[src/rtl/disp_scan_pwm.sv]
// Multiplexed 7-segment scan driver with internal prescaler, PWM brightness,
// leading-zero blanking and a frame-synchronous double-buffered digit load.
module disp_scan_pwm #(
    parameter int NUM_DIGITS     = 4,
    parameter int SCAN_DIV       = 64,
    parameter int DUTY_BITS      = 3,
    parameter int AN_ACTIVE_LOW  = 1,
    parameter int SEG_ACTIVE_LOW = 1
) (
    input  logic                    clk,
    input  logic                    rst_n,
    input  logic [4*NUM_DIGITS-1:0] digits_in,
    input  logic [NUM_DIGITS-1:0]   dp_in,
    input  logic                    load,
    input  logic                    blank_lz,
    input  logic [DUTY_BITS-1:0]    brightness,
    output logic [NUM_DIGITS-1:0]   an,
    output logic [6:0]              a_to_g,
    output logic                    dp,
    output logic                    frame_done
);

    localparam int CNT_W     = (SCAN_DIV > 1) ? $clog2(SCAN_DIV) : 1;
    localparam int IDX_W     = $clog2(NUM_DIGITS);
    localparam int SLOT_UNIT = SCAN_DIV >> DUTY_BITS;

    localparam logic [CNT_W-1:0]      CNT_LAST = CNT_W'(SCAN_DIV - 1);
    localparam logic [IDX_W-1:0]      IDX_LAST = IDX_W'(NUM_DIGITS - 1);
    localparam logic [NUM_DIGITS-1:0] AN_POL   = {NUM_DIGITS{AN_ACTIVE_LOW != 0}};
    localparam logic [6:0]            SEG_POL  = {7{SEG_ACTIVE_LOW != 0}};
    localparam logic                  DP_POL   = (SEG_ACTIVE_LOW != 0);

    logic [CNT_W-1:0]        cnt;
    logic [IDX_W-1:0]        idx;
    logic                    tick;
    logic                    wrap;
    logic [4*NUM_DIGITS-1:0] pend_dig;
    logic [NUM_DIGITS-1:0]   pend_dp;
    logic [4*NUM_DIGITS-1:0] disp_dig;
    logic [NUM_DIGITS-1:0]   disp_dp;
    logic [31:0]             on_limit;
    logic                    on_win;
    logic                    lz_run;
    logic [NUM_DIGITS-1:0]   blank_vec;
    logic [3:0]              cur_nib;
    logic                    cur_dp;
    logic                    cur_blank;
    logic [NUM_DIGITS-1:0]   an_next;
    logic [6:0]              seg_next;
    logic                    dp_next;

    // Active-high segment pattern, bit 6 = a ... bit 0 = g.
    function automatic logic [6:0] seg_decode(input logic [3:0] v);
        case (v)
            4'h0:    return 7'b1111110;
            4'h1:    return 7'b0110000;
            4'h2:    return 7'b1101101;
            4'h3:    return 7'b1111001;
            4'h4:    return 7'b0110011;
            4'h5:    return 7'b1011011;
            4'h6:    return 7'b1011111;
            4'h7:    return 7'b1110000;
            4'h8:    return 7'b1111111;
            4'h9:    return 7'b1111011;
            4'hA:    return 7'b1110111;
            4'hB:    return 7'b0011111;
            4'hC:    return 7'b1001110;
            4'hD:    return 7'b0111101;
            4'hE:    return 7'b1001111;
            default: return 7'b1000111;
        endcase
    endfunction

    assign tick = (cnt == CNT_LAST);
    assign wrap = tick && (idx == IDX_LAST);

    always_ff @(posedge clk or negedge rst_n) begin
        if (!rst_n) begin
            cnt <= '0;
            idx <= '0;
        end else if (tick) begin
            cnt <= '0;
            idx <= (idx == IDX_LAST) ? '0 : idx + IDX_W'(1);
        end else begin
            cnt <= cnt + CNT_W'(1);
        end
    end

    // Display takes the pending value from before this edge, so a load on
    // the wrap cycle only becomes visible one frame later.
    always_ff @(posedge clk or negedge rst_n) begin
        if (!rst_n) begin
            pend_dig   <= '0;
            pend_dp    <= '0;
            disp_dig   <= '0;
            disp_dp    <= '0;
            frame_done <= 1'b0;
        end else begin
            if (load) begin
                pend_dig <= digits_in;
                pend_dp  <= dp_in;
            end
            if (wrap) begin
                disp_dig <= pend_dig;
                disp_dp  <= pend_dp;
            end
            frame_done <= wrap;
        end
    end

    assign on_limit = (32'(brightness) + 32'd1) * 32'(SLOT_UNIT);
    assign on_win   = (32'(cnt) < on_limit);

    always_comb begin
        lz_run    = 1'b1;
        blank_vec = '0;
        for (int k = NUM_DIGITS - 1; k >= 0; k--) begin
            lz_run = lz_run & (disp_dig[4*k +: 4] == 4'h0);
            if (k != 0) blank_vec[k] = blank_lz & lz_run;
        end
    end

    always_comb begin
        cur_nib   = '0;
        cur_dp    = 1'b0;
        cur_blank = 1'b0;
        for (int k = 0; k < NUM_DIGITS; k++) begin
            if (idx == IDX_W'(k)) begin
                cur_nib   = disp_dig[4*k +: 4];
                cur_dp    = disp_dp[k];
                cur_blank = blank_vec[k];
            end
        end
    end

    // A blanked digit keeps its anode and dp; only a_to_g is suppressed.
    always_comb begin
        an_next  = on_win ? (NUM_DIGITS'(1) << idx) : '0;
        seg_next = (on_win && !cur_blank) ? seg_decode(cur_nib) : '0;
        dp_next  = on_win & cur_dp;
    end

    always_ff @(posedge clk or negedge rst_n) begin
        if (!rst_n) begin
            an     <= AN_POL;
            a_to_g <= SEG_POL;
            dp     <= DP_POL;
        end else begin
            an     <= an_next ^ AN_POL;
            a_to_g <= seg_next ^ SEG_POL;
            dp     <= dp_next ^ DP_POL;
        end
    end

endmodule

[config.mk]
export PLATFORM = asap7
export DESIGN_NAME = disp_scan_pwm
export DESIGN_NICKNAME = d
export VERILOG_FILES = /design/src/rtl/disp_scan_pwm.sv
export SDC_FILE = /design/constraint.sdc
export NUM_CORES = 1
export LEC_CHECK = 0
export BUFFER_PORTS_ARGS = -buffer_cell BUFx2_ASAP7_75t_R
export CAP_MARGIN = 20
export CORE_ASPECT_RATIO = 0.5
export CORE_MARGIN = 1.5
export CORE_UTILIZATION = 40
export CORNER = BC
export DETAILED_ROUTE_END_ITERATION = 10
export GPL_TIMING_DRIVEN = 0
export PLACE_DENSITY = 0.62
export RECOVER_POWER = 25
export SLEW_MARGIN = 30
export SYNTH_ARGS = -nofsm -noshare
export SYNTH_HDL_FRONTEND = slang
export SYNTH_SLANG_ARGS = --single-unit
[constraint.sdc]
# times in ps, capacitances in fF
create_clock -name clk -period 604 [get_ports clk]
set_clock_uncertainty 10 [all_clocks]
set_input_delay 120.8 -clock clk [delete_from_list [all_inputs] [get_ports clk]]
set_output_delay 120.8 -clock clk [all_outputs]
set_load 5 [all_outputs]
==> metrics.txt, run 1 <==
# TYPE chip_impl_metric gauge
chip_impl_info{name="run_status",value="completed"} 1
chip_impl_metric{name="final_nets",unit=""} 402
chip_impl_metric{name="vias",unit=""} 2772
chip_impl_info{name="synth_area_leader_cell",value="DFFASRHQNx1_ASAP7_75t_R"} 1
chip_impl_info{name="critPathLaunchType",value="register"} 1
chip_impl_metric{name="post-cts-setup-buffer-count",unit=""} 0
chip_impl_metric{name="clk-insertion-delay-late",unit="ps"} 46
chip_impl_metric{name="data_required_time_at_the_worst_endpoint",unit="ps"} 473
chip_impl_metric{name="worst_slew_margin_rel",unit="%"} 34.9
chip_impl_info{name="most-common-layout-cells",value="DFFASRHQNx1_ASAP7_75t_R (61), TIEHIx1_ASAP7_75t_R (61), BUFx2_ASAP7_75t_R (46)"} 1
chip_impl_metric{name="vias_per_cell",unit=""} 6.42
chip_impl_metric{name="reg2reg_slack",unit="ps"} 369
chip_impl_metric{name="boundaryPins",unit=""} 40
chip_impl_metric{name="power_density",unit="mW/mm^2"} 5100
chip_impl_metric{name="antenna_violating_nets_remaining",unit=""} 0
chip_impl_metric{name="wl_m3",unit="um"} 338
chip_impl_metric{name="core-area",unit="sq um"} 103
chip_impl_metric{name="first_global_vias",unit=""} 2597
chip_impl_metric{name="drc_errors",unit=""} 0
chip_impl_metric{name="ys_ff_latch",unit=""} 61
chip_impl_metric{name="dr_wl_m4",unit="um"} 61
chip_impl_metric{name="drt-initial-drc-count",unit=""} 83
chip_impl_metric{name="cap_viol_max_count",unit=""} 0
chip_impl_metric{name="timing.reg2reg.worst_path_depth",unit=""} 8
chip_impl_metric{name="drt-m2-wl",unit="um"} 334
chip_impl_metric{name="synthArstFlopShare",unit="%"} 100
chip_impl_metric{name="synth_top_cell_area_share",unit="%"} 53.1
chip_impl_metric{name="numPortBuffers",unit=""} 38
chip_impl_metric{name="fmaxAchievable",unit="MHz"} 4110
chip_impl_metric{name="max_slew.worst_pin.slew",unit="ps"} 208
chip_impl_info{name="synthFlopType",value="DFFASRHQNx1_ASAP7_75t_R"} 1
chip_impl_metric{name="power_leakage",unit="nW"} 26.3
chip_impl_metric{name="dr.pass1.iters",unit=""} 2
chip_impl_metric{name="ctsHtreeMaxLevel",unit=""} 3
chip_impl_metric{name="wire_per_inst",unit="um"} 1.75
chip_impl_metric{name="path_max_fanout",unit=""} 1
chip_impl_metric{name="synth.yosys.warnings",unit=""} 1
chip_impl_metric{name="irDropWorstVdd",unit="V"} 0.00141
chip_impl_info{name="timing.setup.critical_path_class",value="reg -> out"} 1
chip_impl_metric{name="die_width",unit="um"} 17.8
chip_impl_info{name="r2r-start",value="cnt[0]"} 1
chip_impl_metric{name="final_hold_viol_count",unit=""} 0
chip_impl_metric{name="setup-violations-final",unit=""} 0
chip_impl_metric{name="drt_wl_total",unit="um"} 756
chip_impl_metric{name="grt_start_max_net_pins",unit=""} 62
chip_impl_metric{name="drive_gt1_share",unit="%"} 35.0
chip_impl_info{name="cts_tree",value="built"} 1
chip_impl_metric{name="cts.reportedPaths.clkPinSlew",unit="ps"} 16
chip_impl_info{name="worst_setup_path_endpoint",value="an[3]"} 1
chip_impl_metric{name="syn_avg_cell_area",unit="sq um"} 0.164
chip_impl_info{name="grt_setup_unrepaired",value="no"} 1
chip_impl_metric{name="min_period_over_period",unit="%"} 40.3
chip_impl_metric{name="effective_utilization_at_floorplan",unit="%"} 42.2
chip_impl_metric{name="clk_path_buf_depth",unit=""} 2
chip_impl_metric{name="area_delta_synth_final",unit="%"} 20.2
chip_impl_info{name="crit-reg2reg-capture",value="disp_dig[9]"} 1
chip_impl_metric{name="clock-sinks",unit=""} 61
chip_impl_metric{name="synth_seq_area_share",unit="%"} 53.1
chip_impl_metric{name="die_height",unit="um"} 10.4
chip_impl_metric{name="insertedDiodeCount",unit=""} 0
chip_impl_info{name="worstSetupStartpoint",value="an[3]"} 1
chip_impl_metric{name="netlist_instances",unit=""} 266
chip_impl_metric{name="post_syn_area",unit="sq um"} 43.5
chip_impl_info{name="clockRootBuffer",value="BUFx4_ASAP7_75t_R"} 1
chip_impl_metric{name="grt_util_all_layers",unit="%"} 5.33
chip_impl_metric{name="postCtsHoldBufs",unit=""} 0
chip_impl_metric{name="timing.final.max_slew_violations",unit=""} 0
chip_impl_metric{name="fin_crit",unit="ps"} 243
chip_impl_metric{name="synth.lib_cells_used.distinct",unit=""} 31
chip_impl_info{name="endpoint_kind",value="primary output"} 1
chip_impl_metric{name="design.die.area",unit="sq um"} 184
chip_impl_metric{name="power",unit="uW"} 267
chip_impl_metric{name="globalplace.congestion",unit=""} 0.547
chip_impl_metric{name="dpl.hpwl",unit="um"} 586
chip_impl_metric{name="grt_pass1_wl",unit="um"} 1280
chip_impl_info{name="top_signal_layer_used",value="M5"} 1
chip_impl_metric{name="grt_overflow_total",unit=""} 0
chip_impl_info{name="min_path_type",value="reg -> reg"} 1
chip_impl_metric{name="setup_tns_final",unit="ps"} 0
chip_impl_metric{name="worstPathArrival",unit="ps"} 112
chip_impl_metric{name="tritoncts.num_buffers",unit=""} 9
chip_impl_metric{name="post_cts_resized",unit=""} 0
chip_impl_metric{name="std_cell_rows",unit=""} 26
chip_impl_info{name="post_synth_main_area_contributors",value="DFFASRHQNx1_ASAP7_75t_R (53%), AND2x2_ASAP7_75t_R (6.0%), AOI21x1_ASAP7_75t_R (4.3%), NOR2x1_ASAP7_75t_R (4.2%), AO21x1_ASAP7_75t_R (4.0%)"} 1
-- registers in the layout, summed over array words and instances (netlist names) --
name,flops
pend_dig,16
dp,1
disp_dig,16
cnt,6
an,4
disp_dp,4
idx,2
a_to_g,7
frame_done,1
pend_dp,4
-- cell families after synthesis --
family | Yosys count | share of synthesized area, %
other | 1 | 0.101
adders and majority gates | 3 | 0.905
DFF | 61 | 53.1
xor gates and xnor gates | 5 | 1.84
and+or+nand+nor | 90 | 18.5
buffers and inverters | 35 | 5.39
AOI/OAI and AO/OA | 71 | 20.1
-- worst min path at each step --
stage                 from          end  cells past startpoint
2_1_floorplan  disp_dig[2]  disp_dig[2]                      1
3_3_place_gp   disp_dig[3]  disp_dig[3]                      1
3_5_place_dp   disp_dig[1]  disp_dig[1]                      1
4_1_cts        disp_dig[1]  disp_dig[1]                      1
5_1_grt        disp_dig[1]  disp_dig[1]                      1
6_report       disp_dig[3]  disp_dig[3]                      1
-- power breakdown --
part / internal (mW) / total, mW / leakage [nW] / switching, mW
clock network: 0.0709 / 0.126 / 1.49 / 0.0547
registers: 0.113 / 0.116 / 6.85 / 0.00390
logic: 0.00981 / 0.0245 / 18.0 / 0.0147
-- layer usage --
metal  GRT usage (%)  vias up
M7                 0        -
M6                 0        0
M5              1.77        0
M4              2.45       29
M3              9.29      148
M2              12.7     1538
M1                 -     1057
-- cells in the mapped netlist, types with 7 or more instances --
master,n
AND2x2_ASAP7_75t_R,30
AO21x1_ASAP7_75t_R,20
AOI21x1_ASAP7_75t_R,16
DFFASRHQNx1_ASAP7_75t_R,61
INVx1_ASAP7_75t_R,21
NAND2x1_ASAP7_75t_R,15
NOR2x1_ASAP7_75t_R,21
OA211x2_ASAP7_75t_R,7
OA21x2_ASAP7_75t_R,7
-- through the flow --
step	util (%)	hold WS (ps)	area (sq um)	worst slack, ps	cells
global placement	48.9	28.7	50.4	340	416
finish	50.7	29.5	52.3	361	432
CTS	50.7	29.7	52.3	359	432
detailed placement	48.9	29.5	50.4	339	416
floorplan	-	26.8	46.1	358	326
global route	50.7	30.9	52.3	354	432
-- area by class of cell --
cell class,count,area [sq um]
Sequential cell,61,23.1
Timing Repair Buffer,38,2.77
Fill cell,552,50.8
Inverter,23,1.09
Multi-Input combinational cell,169,18.0
Clock inverter,2,0.160
Clock buffer,14,1.71
Tie cell,61,2.67
Buffer,12,1.25
Tap cell,52,1.52
-- worst max-delay path, cell delays in order (launching register included) --
cell and delay, ps:
DFFASRHQNx1_ASAP7_75t_R 39, INVx1_ASAP7_75t_R 8, BUFx2_ASAP7_75t_R 19
(Power assumes the default switching activity.)
==> run 2, diff against run 1 <==
- ABC_AREA: default -> 1
- PLACE_DENSITY: 0.62 -> 0.64
- clock period: 604 -> 207 ps (I/O delays scaled with it)
==> run 2 against run 1 <==
Hold slack got worse by 30 ps. The run now ends with hold timing, setup timing unresolved. Clock power rose to 2.7 times the previous value. Core utilization rose by 1.7 points. Largest power group is now sequential cells. Highest routed layer unchanged. Critical path depth rose by 7. Cell area rose by 19%. Die area rose by 11%. Via count rose by 10%. Combinational power rose to 3.4 times the previous value. Worst setup slack got worse by 370 ps. Largest cell class unchanged. Cell count rose by 23%.
==> metrics.txt, run 2 <==
# TYPE chip_impl_metric gauge
chip_impl_metric{name="grt_start_max_net_pins",unit=""} 62
chip_impl_metric{name="first_global_vias",unit=""} 2764
chip_impl_metric{name="synth.yosys.warnings",unit=""} 1
chip_impl_info{name="post_synth_main_area_contributors",value="DFFASRHQNx1_ASAP7_75t_R (47%), NAND2x1_ASAP7_75t_R (7.1%), OAI21x1_ASAP7_75t_R (7.1%), NOR2x1_ASAP7_75t_R (6.4%), AO21x1_ASAP7_75t_R (4.8%)"} 1
chip_impl_metric{name="power_leakage",unit="nW"} 35.6
chip_impl_metric{name="wire_per_inst",unit="um"} 1.65
chip_impl_info{name="run_status",value="complete, but fails checks"} 1
chip_impl_metric{name="die_height",unit="um"} 10.9
chip_impl_metric{name="hold_slack",unit="ps"} -0.0463
chip_impl_metric{name="vias",unit=""} 3061
chip_impl_metric{name="drt-initial-drc-count",unit=""} 72
chip_impl_metric{name="power_density",unit="mW/mm^2"} 12300
chip_impl_metric{name="irDropWorstVdd",unit="V"} 0.00358
chip_impl_info{name="violations_in_the_final_reports",value="hold timing, setup timing"} 1
chip_impl_metric{name="drt_wl_total",unit="um"} 876
chip_impl_metric{name="fillers",unit=""} 628
chip_impl_metric{name="area_delta_synth_final",unit="%"} 25.7
chip_impl_metric{name="worst_slew_margin_rel",unit="%"} 74.7
chip_impl_metric{name="min_period_over_period",unit="%"} 102
chip_impl_metric{name="ys_ff_latch",unit=""} 61
chip_impl_metric{name="final_core_utilization",unit="%"} 52.4
chip_impl_metric{name="numPortBuffers",unit=""} 38
chip_impl_info{name="synth.cells.most_frequent",value="DFFASRHQNx1_ASAP7_75t_R (61), NAND2x1_ASAP7_75t_R (40), INVx1_ASAP7_75t_R (38), NOR2x1_ASAP7_75t_R (36), OAI21x1_ASAP7_75t_R (30)"} 1
chip_impl_metric{name="power",unit="uW"} 766
chip_impl_metric{name="worstPathArrival",unit="ps"} 234
chip_impl_info{name="endpoint_kind",value="register"} 1
chip_impl_metric{name="synthArstFlopShare",unit="%"} 100
chip_impl_metric{name="dr_wl_m4",unit="um"} 68
chip_impl_metric{name="boundaryPins",unit=""} 40
chip_impl_metric{name="core-area",unit="sq um"} 119
chip_impl_metric{name="clk-insertion-delay-late",unit="ps"} 47
chip_impl_metric{name="globalplace.congestion",unit=""} 0.528
chip_impl_metric{name="post_syn_area",unit="sq um"} 49.6
chip_impl_info{name="min_path_type",value="in -> async"} 1
chip_impl_metric{name="fin_crit",unit="ps"} 212
chip_impl_info{name="clockRootBuffer",value="BUFx4_ASAP7_75t_R"} 1
chip_impl_metric{name="clk_path_buf_depth",unit=""} 2
chip_impl_metric{name="grt_util_all_layers",unit="%"} 5.44
chip_impl_metric{name="antenna_violating_nets_remaining",unit=""} 0
chip_impl_info{name="timing.setup.critical_path_class",value="reg -> reg"} 1
chip_impl_metric{name="synth_top_cell_area_share",unit="%"} 46.7
chip_impl_metric{name="fmaxAchievable",unit="MHz"} 4710
chip_impl_metric{name="std_cell_rows",unit=""} 28
chip_impl_metric{name="insertedDiodeCount",unit=""} 0
chip_impl_metric{name="die_width",unit="um"} 18.7
chip_impl_metric{name="cts.reportedPaths.clkPinSlew",unit="ps"} 17
chip_impl_info{name="synth_area_leader_cell",value="DFFASRHQNx1_ASAP7_75t_R"} 1
chip_impl_metric{name="final_nets",unit=""} 496
chip_impl_metric{name="setup-violations-final",unit=""} 2
chip_impl_info{name="synthFlopType",value="DFFASRHQNx1_ASAP7_75t_R"} 1
chip_impl_metric{name="grt_overflow_total",unit=""} 0
chip_impl_metric{name="drt-m2-wl",unit="um"} 411
chip_impl_metric{name="design.die.area",unit="sq um"} 204
chip_impl_info{name="layout_commonest_cell",value="BUFx2_ASAP7_75t_R"} 1
chip_impl_info{name="critPathLaunchType",value="register"} 1
chip_impl_metric{name="dr.pass1.iters",unit=""} 3
chip_impl_metric{name="ctsHtreeMaxLevel",unit=""} 3
chip_impl_info{name="synth.most_common_cell",value="DFFASRHQNx1_ASAP7_75t_R"} 1
chip_impl_info{name="cts_tree",value="built"} 1
chip_impl_metric{name="synth_seq_area_share",unit="%"} 46.7
chip_impl_metric{name="path_max_fanout",unit=""} 10
chip_impl_metric{name="dpl.hpwl",unit="um"} 655
chip_impl_metric{name="data_required_time_at_the_worst_endpoint",unit="ps"} 229
chip_impl_metric{name="tritoncts.num_buffers",unit=""} 9
chip_impl_metric{name="cap_viol_max_count",unit=""} 0
chip_impl_metric{name="drc_errors",unit=""} 0
chip_impl_metric{name="clock-sinks",unit=""} 61
chip_impl_info{name="most-common-layout-cells",value="BUFx2_ASAP7_75t_R (64), DFFASRHQNx1_ASAP7_75t_R (61), TIEHIx1_ASAP7_75t_R (61)"} 1
chip_impl_metric{name="timing.final.max_slew_violations",unit=""} 0
chip_impl_info{name="grt_setup_unrepaired",value="yes"} 1
chip_impl_info{name="top_regs",value="disp_dig x16, pend_dig x16, a_to_g x7"} 1
chip_impl_metric{name="final_hold_viol_count",unit=""} 1
chip_impl_metric{name="netlist_instances",unit=""} 320
chip_impl_metric{name="max_slew.worst_pin.slew",unit="ps"} 80.9
chip_impl_metric{name="layout_setup_ws",unit="ps"} -5.16
chip_impl_metric{name="syn_avg_cell_area",unit="sq um"} 0.155
chip_impl_metric{name="grt_pass1_wl",unit="um"} 1410
chip_impl_metric{name="effective_utilization_at_floorplan",unit="%"} 41.7
chip_impl_metric{name="synth.lib_cells_used.distinct",unit=""} 31
chip_impl_metric{name="vias_per_cell",unit=""} 5.78
chip_impl_metric{name="wl_m3",unit="um"} 377
chip_impl_metric{name="drive_gt1_share",unit="%"} 31.2
==> run 2: changes by cell type in the layout (fill, tap and decap cells not counted), sizes merged, moves of 7 or more <==
| cell | before | now |
|---|---|---|
| INV | 25 | 46 |
| NAND2 | 15 | 53 |
| AND2 | 30 | 5 |
| BUF | 64 | 101 |
| OA211 | 7 | 0 |
| OAI21 | 4 | 30 |
| AO21 | 20 | 27 |
| NAND3 | 0 | 9 |
| NOR2 | 21 | 45 |
==> run 2: cell families after synthesis <==
kind of cell	count (synthesis)	share of synthesized area (%)
AND/OR/NAND/NOR	122	26.8
AO/OA/AOI/OAI	76	16.6
flip-flops	61	46.7
buffers and inverters	54	7.94
XOR/XNOR	6	1.94
other	1	0.0883
==> run 2: per-stage QoR <==
stage	cell area (sq um)	TNS, ps	setup WS, ps	std cells
6_report	62.3	-5.56	-5.16	530
5_1_grt	62.3	-31.0	-9.20	530
4_1_cts	60.5	-2.49	-2.49	517
3_5_place_dp	56.6	-5.42	-5.42	474
3_3_place_gp	56.6	-4.81	-4.81	474
2_1_floorplan	52.2	0	9.31	380
==> run 2: worst paths after layout <==
path | start | end | slack (ps) | depth (start not counted)
setup / recovery | idx[1] | a_to_g[3] | -5 | 9
hold / removal | rst_n | pend_dig[13] | -0.05 | 2
setup reg to reg | idx[1] | a_to_g[3] | -5 | 9
hold reg to reg | pend_dig[4] | disp_dig[4] | 27 | 1
max in group asynchronous | rst_n | a_to_g[3] | 63 | 4
min in group clk | dp_in[2] | pend_dp[2] | 6 | 3
==> run 2: timing repair <==
item                       CTS  global route
setup endpoints to repair   12            17
setup buffers                7             8
pin swaps                    6             9
hold endpoints to repair    20            16
gates resized for setup      4            11
cloned                       0             2
hold buffers                20             1
==> run 2: power by group <==
part           internal (mW)  switching, mW  total, mW
sequential             0.327         0.0154      0.342
clock                  0.155          0.185      0.340
combinational         0.0367         0.0475     0.0842
total                  0.519          0.247      0.766
==> run 2: area by class of cell <==
class | instances | area [sq um] | share of cell area, %
tie cells | 61 | 2.67 | 4.28
clock buffers | 10 | 1.15 | 1.85
well taps | 56 | 1.63 | 2.62
clock inverters | 6 | 0.525 | 0.843
repair buffers | 78 | 6.24 | 10.0
flip-flops and latches | 61 | 23.1 | 37.1
multi-input cells | 204 | 22.6 | 36.4
plain buffers | 13 | 2.07 | 3.32
inverters | 41 | 2.23 | 3.58
==> run 2: critical path, cell delays in order (launching register included) <==
cell and delay [ps]:
DFFASRHQNx1_ASAP7_75t_R 43, BUFx12_ASAP7_75t_R 24, BUFx12f_ASAP7_75t_R 19, NOR3x1_ASAP7_75t_R 11, NOR2x1_ASAP7_75t_R 13, NAND2x2_ASAP7_75t_R 21, NAND2x2_ASAP7_75t_R 12, AOI21x1_ASAP7_75t_R 15
NAND2x1_ASAP7_75t_R 11, NAND2x2_ASAP7_75t_R 10
==> run 2: metal layers <==
layer	vias up	share of wire [%]	global-route usage (%)
M1	1246	-	-
M2	1681	47	14.4
M3	115	43	8.74
M4	19	7.8	2.29
M5	0	2.2	1.50
M6	0	0	0
M7	-	0	0
